### src/rtl/if_fetch_align.sv
// if_fetch_align: RV32IC fetch front end that realigns compressed and straddling instructions from a 1-cycle-latency imem.
module if_fetch_align #(
  parameter int          ADDR_WIDTH = 11,
  parameter int          DATA_WIDTH = 32,
  parameter logic [31:0] RESET_PC   = 32'h0000_0000
) (
  input  logic                  clk,
  input  logic                  rst_n,
  output logic [ADDR_WIDTH-1:0] imem_addr,
  input  logic [DATA_WIDTH-1:0] imem_dout,
  input  logic                  stall_i,
  input  logic                  redirect_i,
  input  logic [31:0]           redirect_pc_i,
  output logic                  valid_o,
  output logic [31:0]           instr_o,
  output logic [31:0]           pc_o,
  output logic                  compressed_o
);
  typedef enum logic {FILL, RUN} state_t;
  state_t      r_state, w_state_nxt;
  logic [31:0] r_pc, w_pc_nxt;
  logic [15:0] r_buf, w_buf_nxt;
  logic        r_bufv, w_bufv_nxt;
  logic [15:0] w_half;
  logic [31:0] w_full;
  logic        w_cmp, w_cold, w_valid, w_acc;
  // With r_bufv set, r_buf is the upper half of pc's word and imem_dout already holds the next word.
  assign w_half  = r_bufv ? r_buf : (r_pc[1] ? imem_dout[31:16] : imem_dout[15:0]);
  assign w_full  = r_bufv ? {imem_dout[15:0], r_buf} : imem_dout;
  assign w_cmp   = w_half[1:0] != 2'b11;
  assign w_cold  = ~r_bufv & r_pc[1] & ~w_cmp;
  assign w_valid = (r_state == RUN) & ~w_cold;
  assign w_acc   = w_valid & ~stall_i & ~redirect_i;
  always_comb begin
    w_state_nxt = r_state;
    w_pc_nxt    = r_pc;
    w_buf_nxt   = r_buf;
    w_bufv_nxt  = r_bufv;
    if (redirect_i) begin
      w_state_nxt = FILL;
      w_pc_nxt    = redirect_pc_i & ~32'h1;
      w_buf_nxt   = '0;
      w_bufv_nxt  = 1'b0;
    end else if (r_state == FILL) begin
      w_state_nxt = RUN;
    end else if (w_cold) begin
      w_buf_nxt  = imem_dout[31:16];
      w_bufv_nxt = 1'b1;
    end else if (w_acc) begin
      // An odd-halfword successor always starts in the upper half of the current word.
      w_pc_nxt   = r_pc + (w_cmp ? 32'd2 : 32'd4);
      w_buf_nxt  = imem_dout[31:16];
      w_bufv_nxt = r_pc[1] ^ w_cmp;
    end
  end
  always_ff @(posedge clk or negedge rst_n) begin
    if (!rst_n) begin
      r_state <= FILL;
      r_pc    <= RESET_PC;
      r_buf   <= '0;
      r_bufv  <= 1'b0;
    end else begin
      r_state <= w_state_nxt;
      r_pc    <= w_pc_nxt;
      r_buf   <= w_buf_nxt;
      r_bufv  <= w_bufv_nxt;
    end
  end
  assign imem_addr    = !rst_n ? RESET_PC[ADDR_WIDTH+1:2]
                               : w_pc_nxt[ADDR_WIDTH+1:2] + ADDR_WIDTH'(w_bufv_nxt);
  assign valid_o      = w_valid;
  assign compressed_o = w_valid & w_cmp;
  assign instr_o      = !w_valid ? 32'h0 : (w_cmp ? {16'h0, w_half} : w_full);
  assign pc_o         = r_pc;
endmodule

### config.mk
export PLATFORM = asap7
export DESIGN_NAME = if_fetch_align
export DESIGN_NICKNAME = d
export VERILOG_FILES = /design/src/rtl/if_fetch_align.sv
export SDC_FILE = /design/constraint.sdc
export NUM_CORES = 1
export LEC_CHECK = 0
export BUFFER_PORTS_ARGS = -buffer_cell BUFx2_ASAP7_75t_R
export CAP_MARGIN = 20
export CORE_UTILIZATION = 54
export CORNER = BC
export DETAILED_ROUTE_END_ITERATION = 8
export PLACE_DENSITY = 0.84
export REMOVE_ABC_BUFFERS = 1
export SYNTH_ARGS = -nofsm -noshare
export SYNTH_HDL_FRONTEND = slang
export SYNTH_SLANG_ARGS = --single-unit
export TNS_END_PERCENT = 100
### constraint.sdc
# times in ps, capacitances in fF
create_clock -name clk -period 290 [get_ports clk]
set_clock_uncertainty 5 [all_clocks]
set_input_delay 14.5 -clock clk [delete_from_list [all_inputs] [get_ports clk]]
set_output_delay 14.5 -clock clk [all_outputs]
set_load 1 [all_outputs]
==> flow_summary.yaml, run 1 <==
outcome:
  status: "complete, but fails checks"
  violations: "negative setup slack"
routing:
  vias: 5827
  drtPass1Iterations: 4
  ant_nets: 0
  wl_microns: 1580
  wl_per_cell_microns: 1.84
  drc_errors: 0
  viasPerCell: 6.79
  drtIter0Drc: 82
power_and_ir_drop:
  power_frac_comb: 0.498
  leakage_nw: 46.8
  swShare: 0.382
  power_switching_w: 0.000290
  finalPower_w: 0.000760
  clockPowerShare: 0.180
  vdd_drop_max_v: 0.00442
  p_per_area_nw_per_um2: 9040
  p_int_w: 0.000470
  p_seq_frac: 0.322
sta:
  fin_crit_ps: 331
  final.setup.worst_slack_ps: -40.6
  worst_pin_slew_ps: 82.1
  slew_violations: 0
  fmax_ghz: 3.02
  setup_viol: 11
  period_share: 1.14
  timing.hold.ws_ps: 3.20
  grt_setup_unrepaired: "true"
  slew_headroom: 0.744
  finalHoldViolCount: 0
cells_and_area:
  fin_area_sq_um: 84.1
  seq_area_sq_um: 18.6
  multi_input_area_sq_um: 37.3
  diodes: 0
  drive_above_1_share: 0.558
  area_growth_pct: 37.1
  fillers: 543
  final_nets: 847
placed_design:
  pre_cts_ws_ps: 2.25
  numPortBuffers: 142
  placed_cell_area_sq_um: 75.3
  hpwl_microns: 1140
  gp_congestion: 0.553
synthesis:
  synth_top_area_frac: 0.303
  ys.flop_type: "DFFASRHQNx1"
  ys_warn_count: 1
  synth_seq_area_share: 0.303
  yosys.area.top_type: "DFFASRHQNx1"
  avgSynthCellArea_sq_um: 0.125
  synth-async-reset-ratio: 1.00
  ys_ff_latch: 49
  syn_area_sq_um: 61.3
  synthTopCellsByArea: "DFFASRHQNx1 (30%), AND2x2 (8.6%), AO21x1 (7.4%)"
  synth_cells: 491
  ys_types: 38
global_routing:
  grt_pass1_wl_microns: 2560
  grt_usage: 0.119
  grt_max_degree: 40
  grt_pass1_vias: 5574
  grt_overflow: 0
floorplanning:
  core_area_sq_um: 111
  die_width_microns: 12.7
  start_util: 0.550
  die_area_sq_um: 160
  top_level_ports: 145
  row_count: 39
  die_h_microns: 12.7
clock_network:
  clk_pin_slew_ps: 34
  clock_latency_ps: 45
  cts_made_buffers: 5
  cts_root_buf: "BUFx2"
  cts_tree: "built"
  htree_num_levels: 2
  cts_buffer_depth: 2
  cts_sinks: 49
setup_path:
  r2r_start: "pc_o[6]$_DFF_PN0_"
  crit_start: "r_bufv$_DFF_PN0_"
  cp-end-kind: "output pin"
  crit_type: "reg2out"
  worstPathMaxFanout: 8
  required_ps: 271
  critPathArrivalTime_ps: 311
  crit_path_end: "imem_addr[8]"
  r2r_cells: 8
  rrSetupSlack_ps: 7
  start_kind: "flip-flop"
  r2r_end: "pc_o[27]$_DFFE_PN0P_"
flow_run:
  drv_cap: 0
hold_path:
  min_path_type: "in2reg"
## synth_stat cells, drive strengths merged (2+ instances only)
library cell,n
AND2,60
NAND2,48
AO22,5
OA211,35
OA31,9
AND5,5
AO31,8
NOR3,2
NOR2,10
INV,51
AO221,3
OR3,20
DFFASRHQN,49
XNOR2,12
OAI21,7
AO211,4
AO21,57
BUF,37
AND3,30
OR2,9
AND4,4
OA21,5
OR5,2
NAND3,3
OR4,13
## power by group through the flow
stage	Combinational (W)	Sequential (W)	Clock, W
global route	0.000395	0.000247	0.000145
global placement	0.000331	0.000250	0
CTS	0.000369	0.000246	0.000138
detailed placement	0.000335	0.000252	0
finish	0.000378	0.000245	0.000137
floorplan	0.000218	0.000254	0
## registers in the layout, summed over array words and instances (netlist names)
name	cells
r_state	1
r_buf	16
r_bufv	1
pc_o	31
## cell families after synthesis
logic type,after synthesis,synth area share
buffers and inverters,88,0.0879
and+or+nand+nor,206,0.307
xor gates and xnor gates,12,0.0319
DFF,49,0.303
other,2,0.00143
AOI/OAI and AO/OA,134,0.269
## timing repair
item,4_1_cts,5_1_grt
gates resized for setup,9,4
hold buffers,91,3
pin swaps,3,13
cloned,0,1
setup endpoints to repair,11,12
setup buffers,5,6
hold endpoints to repair,65,7
## cell usage in the layout, fill, tap and decap left out, types with 3 or more instances in the layout
cell,count
NAND2x1,48
OR2x2,9
OR3x1,19
AO22x1,4
AND2x2,60
AND5x1,5
NAND3x1,3
XNOR2x2,10
INVx2,4
OA21x2,5
DFFASRHQNx1,49
AND3x1,30
AO21x1,52
TIEHIx1,49
NOR2x1,10
BUFx6f,4
AO211x2,4
AO21x2,5
BUFx3,36
AO31x2,8
OA211x2,35
BUFx2,233
INVx1,44
OAI21x1,7
OA31x2,9
OR4x1,13
## area by class of cell
cell class / instances / area share
multi-input cells: 352 / 0.444
repair buffers: 270 / 0.245
flip-flops and latches: 49 / 0.221
inverters: 51 / 0.0284
well taps: 78 / 0.0271
tie cells: 50 / 0.0260
clock buffers: 6 / 0.00642
clock inverters: 2 / 0.00243
## layer usage
| layer | track usage | up-vias | wire, microns |
|---|---|---|---|
| M6 | 0 | 0 | 0 |
| M7 | 0 | - | 0 |
| M4 | 0.0449 | 69 | 206 |
| M5 | 0.0307 | 0 | 57 |
| M2 | 0.254 | 3086 | 525 |
| M1 | - | 2217 | - |
| M3 | 0.250 | 455 | 788 |
## stage by stage
| stage | instances | utilization | TNS (ps) |
|---|---|---|---|
| detailed placement | 745 | 0.676 | 0 |
| floorplan | 502 | - | -1694 |
| CTS | 849 | 0.747 | -269 |
| global placement | 745 | 0.676 | 0 |
| finish | 858 | 0.754 | -301 |
| global route | 858 | 0.754 | -411 |
## worst min path at each step
stage                        from              endpoint  slack, ps  cells past startpoint
floorplan                   rst_n    pc_o[10]$_DFF_PN0_         -7                      0
global placement            rst_n  pc_o[26]$_DFFE_PN0P_         23                      1
detailed placement          rst_n  pc_o[26]$_DFFE_PN0P_         23                      1
CTS                 imem_dout[17]  r_buf[1]$_DFFE_PN0P_        0.4                      3
global route           redirect_i    pc_o[12]$_DFF_PN0_          2                      3
finish                 redirect_i    pc_o[12]$_DFF_PN0_          3                      3
## critical path: stages (launching register included)
cell and delay (ps):
DFFASRHQNx1 50, BUFx6f 19, OR3x1 24, AND3x1 16, OA211x2 22, AO221x1 29, INVx2 9, AND4x2 37
AND5x1 32, AO21x2 13, BUFx3 12
No activity file was read; power rests on OpenSTA's default activity.
==> run 2, diff against run 1 <==
--- a/config.mk
+++ b/config.mk
@@ -11,8 +11,7 @@
 export CORNER = BC
 export DETAILED_ROUTE_END_ITERATION = 8
 export PLACE_DENSITY = 0.84
-export REMOVE_ABC_BUFFERS = 1
 export SYNTH_ARGS = -nofsm -noshare
 export SYNTH_HDL_FRONTEND = slang
 export SYNTH_SLANG_ARGS = --single-unit
-export TNS_END_PERCENT = 100
+export TNS_END_PERCENT = 10
==> flow_summary.yaml, run 2 (synthesized netlist as in run 1, its figures left out) <==
clock_network:
  htree_num_levels: 2
  cts_tree: "built"
  clk_pin_slew_ps: 35
  cts_buffer_depth: 2
  clock_latency_ps: 43
  cts_sinks: 49
  cts_root_buf: "BUFx2"
  cts_made_buffers: 5
floorplanning:
  die_area_sq_um: 160
  start_util: 0.550
  row_count: 39
  top_level_ports: 145
  die_h_microns: 12.7
  core_area_sq_um: 111
  die_width_microns: 12.7
placed_design:
  numPortBuffers: 142
  hpwl_microns: 1110
  gp_congestion: 0.574
  placed_cell_area_sq_um: 75.5
  dp_cells: 747
routing:
  wl_microns: 1600
  drtPass1Iterations: 4
  drt-m2-wl_microns: 511
  wl_per_cell_microns: 1.87
  drtIter0Drc: 140
  dr_wl_m4_microns: 176
  drc_errors: 0
  routed.top_layer: "M5"
  vias: 5803
  wl_m3_microns: 831
  viasPerCell: 6.78
  ant_nets: 0
cells_and_area:
  final_cell_mix: "BUFx2 (231), AND2x2 (60), AO21x1 (52), DFFASRHQNx1 (49), TIEHIx1 (49)"
  fin_area_sq_um: 84.3
  fin_cells: 856
  area_growth_pct: 37.5
  diodes: 0
  drive_above_1_share: 0.557
  fin_util: 0.757
  largest_reg_flops: 31
  layout_commonest_cell: "BUFx2"
  final_nets: 845
global_routing:
  grt_overflow: 0
  grt_usage: 0.121
  grt_max_degree: 37
  grt_pass1_vias: 5590
  grt_pass1_wl_microns: 2600
sta:
  worst_pin_slew_ps: 76.9
  slew_violations: 0
  period_share: 1.14
  grt_setup_unrepaired: "true"
  fmax_ghz: 3.02
  finalHoldViolCount: 0
  final.setup.worst_slack_ps: -41.5
  setup_viol: 11
  slew_headroom: 0.760
  setup_tns_ps: -353
  fin_crit_ps: 332
power_and_ir_drop:
  vdd_drop_max_v: 0.00394
  leakage_nw: 47.2
  p_per_area_nw_per_um2: 9160
  finalPower_w: 0.000772
setup_path:
  r2r_cells: 10
  cp-end-kind: "output pin"
  worstPathMaxFanout: 8
  crit_type: "reg2out"
  start_kind: "flip-flop"
  critPathArrivalTime_ps: 312
  required_ps: 271
hold_path:
  min_path_cells: 4
  min_path_type: "in2reg"
outcome:
  violations: "negative setup slack"
  status: "complete, but fails checks"
flow_run:
  drv_cap: 0
==> run 2: stage by stage <==
step           worst slack [ps]  hold slack (ps)
2_1_floorplan              27.9            -7.40
3_3_place_gp               2.41             23.5
3_5_place_dp             -0.867             23.6
4_1_cts                   -40.8            0.404
5_1_grt                   -51.4            0.260
6_report                  -41.5             1.69
==> run 2: final timing paths <==
path | slack [ps] | start | endpoint
worst max-delay path | -42 | r_bufv$_DFF_PN0_ | imem_addr[5]
worst min-delay path | 2 | redirect_pc_i[1] | pc_o[1]$_DFFE_PN0P_
worst max register to register | 7 | r_bufv$_DFF_PN0_ | pc_o[15]$_DFFE_PN0P_
worst min register to register | 51 | pc_o[28]$_DFFE_PN0P_ | pc_o[28]$_DFFE_PN0P_
max in group asynchronous | 242 | rst_n | pc_o[19]$_DFFE_PN0P_
min in group asynchronous | 7 | rst_n | pc_o[3]$_DFF_PN0_
==> run 2: timing repair <==
action	CTS	global route
gates cloned	1	0
pin swaps	18	7
hold buffers	88	1
setup endpoints to repair	11	12
gates resized for setup	12	1
setup buffers	10	1
endpoints found under the hold margin	62	1
==> run 2: per-layer routing <==
| metal | track usage | vias up |
|---|---|---|
| M3 | 0.261 | 456 |
| M6 | 0 | 0 |
| M2 | 0.252 | 3041 |
| M1 | - | 2212 |
| M4 | 0.0351 | 94 |
| M5 | 0.0380 | 0 |
| M7 | 0 | - |
==> run 2: cell type report <==
class,count,area (sq um)
sequential,49,18.6
tie,50,2.19
fill,554,27.1
clock buffer,7,0.671
timing repair buffer,268,20.7
inverter,51,2.39
clock inverter,1,0.102
tap,78,2.27
multi-input combinational,352,37.4
==> run 2: worst max-delay path, stage by stage (launching register included) <==
cell and delay [ps]:
DFFASRHQNx1 55, BUFx6f 20, OR3x1 24, AND3x1 16, OA211x2 22, AO221x1 29
INVx2 8, AND4x2 37, AND5x1 32, AO21x2 13, BUFx2 13
==> run 2: where the power goes <==
group / leakage (nW) / total [W] / internal [W] / switching [W]
sequential: 5.56 / 0.000245 / 0.000218 / 0.0000267
clock: 0.571 / 0.000142 / 0.0000548 / 0.0000873
combinational: 41.0 / 0.000386 / 0.000210 / 0.000175
==> run 3, diff against run 2 <==
--- a/config.mk
+++ b/config.mk
@@ -10,7 +10,8 @@
 export CORE_UTILIZATION = 54
 export CORNER = BC
 export DETAILED_ROUTE_END_ITERATION = 8
-export PLACE_DENSITY = 0.84
+export PLACE_DENSITY = 0.82
+export SETUP_SLACK_MARGIN = 15.0
 export SYNTH_ARGS = -nofsm -noshare
 export SYNTH_HDL_FRONTEND = slang
 export SYNTH_SLANG_ARGS = --single-unit
==> flow_summary.yaml, run 3 (synthesized netlist as in run 1, its figures left out) <==
sta:
  finalHoldViolCount: 0
  timing.hold.ws_ps: 3.49
  grt_setup_unrepaired: "true"
  worst_pin_slew_ps: 72.6
  setup_viol: 11
  fin_crit_ps: 330
  fmax_ghz: 3.03
  slew_headroom: 0.773
  final.setup.worst_slack_ps: -40.2
  slew_violations: 0
  period_share: 1.14
cells_and_area:
  final_cell_mix: "BUFx2 (235), AND2x2 (60), AO21x1 (52), DFFASRHQNx1 (49), TIEHIx1 (49)"
  fin_util: 0.760
  fillers: 548
  layout_commonest_cell: "BUFx2"
  final_nets: 852
  diodes: 0
  largest_reg_flops: 31
  fin_cells: 862
  area_growth_pct: 38.0
  drive_above_1_share: 0.564
  fin_area_sq_um: 84.7
clock_network:
  cts_sinks: 49
  htree_num_levels: 2
  cts_root_buf: "BUFx2"
  cts_buffer_depth: 2
  clock_latency_ps: 44
  cts_tree: "built"
  clk_pin_slew_ps: 36
  cts_made_buffers: 5
power_and_ir_drop:
  clockPowerShare: 0.161
  leakage_nw: 47.7
  p_int_w: 0.000459
  power_frac_comb: 0.516
  swShare: 0.389
  power_switching_w: 0.000293
  p_seq_frac: 0.324
  p_per_area_nw_per_um2: 8880
  vdd_drop_max_v: 0.00455
floorplanning:
  die_h_microns: 12.7
  start_util: 0.550
  core_area_sq_um: 111
  die_area_sq_um: 160
  top_level_ports: 145
  die_width_microns: 12.7
  row_count: 39
placed_design:
  gp_congestion: 0.566
  hpwl_microns: 1110
  dp_cells: 748
  placed_cell_area_sq_um: 75.6
  numPortBuffers: 142
global_routing:
  grt_pass1_wl_microns: 2610
  grt_max_degree: 44
  grt_overflow: 0
  grt_usage: 0.121
  grt_pass1_vias: 5666
outcome:
  violations: "negative setup slack"
  status: "complete, but fails checks"
routing:
  ant_nets: 0
  drtIter0Drc: 152
  wl_per_cell_microns: 1.86
  viasPerCell: 6.85
  drc_errors: 0
  vias: 5903
  drtPass1Iterations: 4
  wl_microns: 1600
setup_path:
  crit_type: "reg2out"
  critPathArrivalTime_ps: 311
  required_ps: 271
  start_kind: "flip-flop"
  worstPathMaxFanout: 8
  cp-end-kind: "output pin"
flow_run:
  drv_cap: 0
hold_path:
  min_path_type: "in2reg"
run 3: power by group through the flow:
stage	clock network (W)	registers [W]	logic, W
finish	0.000121	0.000243	0.000388
global placement	0	0.000249	0.000335
detailed placement	0	0.000250	0.000338
floorplan	0	0.000246	0.000245
CTS	0.000121	0.000243	0.000381
global route	0.000127	0.000245	0.000404
run 3: worst max-delay path, stage by stage (launching register included):
cell	delay (ps)
DFFASRHQNx1	52
BUFx6f	20
OR3x1	24
AND3x1	15
OA211x2	22
AO221x1	29
INVx2	8
AND4x2	37
AND5x1	32
AO21x2	13
BUFx3	12
run 3: cell type report:
cell class / instances / area (sq um) / area share
multi-input cells: 352 / 37.3 / 0.441
repair buffers: 275 / 21.3 / 0.252
flip-flops and latches: 49 / 18.6 / 0.219
inverters: 51 / 2.41 / 0.0284
well taps: 78 / 2.27 / 0.0269
tie cells: 50 / 2.19 / 0.0258
clock buffers: 5 / 0.365 / 0.00431
clock inverters: 2 / 0.190 / 0.00224
run 3: path summary, 6_finish.rpt:
path | slack, ps | cells after the start | to | start
max | -40 | 10 | imem_addr[8] | r_bufv$_DFF_PN0_
min | 3 | 5 | pc_o[9]$_DFF_PN0_ | redirect_pc_i[9]
max reg2reg | 0.2 | 10 | pc_o[31]$_DFFE_PN0P_ | r_bufv$_DFF_PN0_
min reg2reg | 48 | 2 | pc_o[28]$_DFFE_PN0P_ | pc_o[28]$_DFFE_PN0P_
max in group asynchronous | 234 | 4 | pc_o[29]$_DFFE_PN0P_ | rst_n
min in group asynchronous | 5 | 4 | pc_o[6]$_DFF_PN0_ | rst_n
run 3: what timing repair did:
| action | 4_1_cts | 5_1_grt |
|---|---|---|
| setup buffers | 9 | 2 |
| pin swaps | 27 | 18 |
| resized for setup | 14 | 7 |
| hold buffers | 92 | 3 |
| endpoints found under the hold margin | 63 | 3 |
| gates cloned | 1 | 0 |
| setup endpoints to repair | 27 | 38 |
run 3: metrics by stage:
step / TNS [ps] / worst slack (ps) / power [W]
detailed placement: 0 / 1.31 / 0.000588
global placement: 0 / 4.51 / 0.000584
CTS: -321 / -40.7 / 0.000745
global route: -414 / -48.5 / 0.000775
finish: -307 / -40.2 / 0.000752
floorplan: 0 / 27.9 / 0.000492
run 3: per-layer routing:
metal  wire length, microns  GRT usage  vias up
M3                      819      0.258      434
M5                       66     0.0314        0
M4                      194     0.0407       87
M1                        -          -     2226
M7                        0          0        -
M6                        0          0        0
M2                      523      0.258     3156
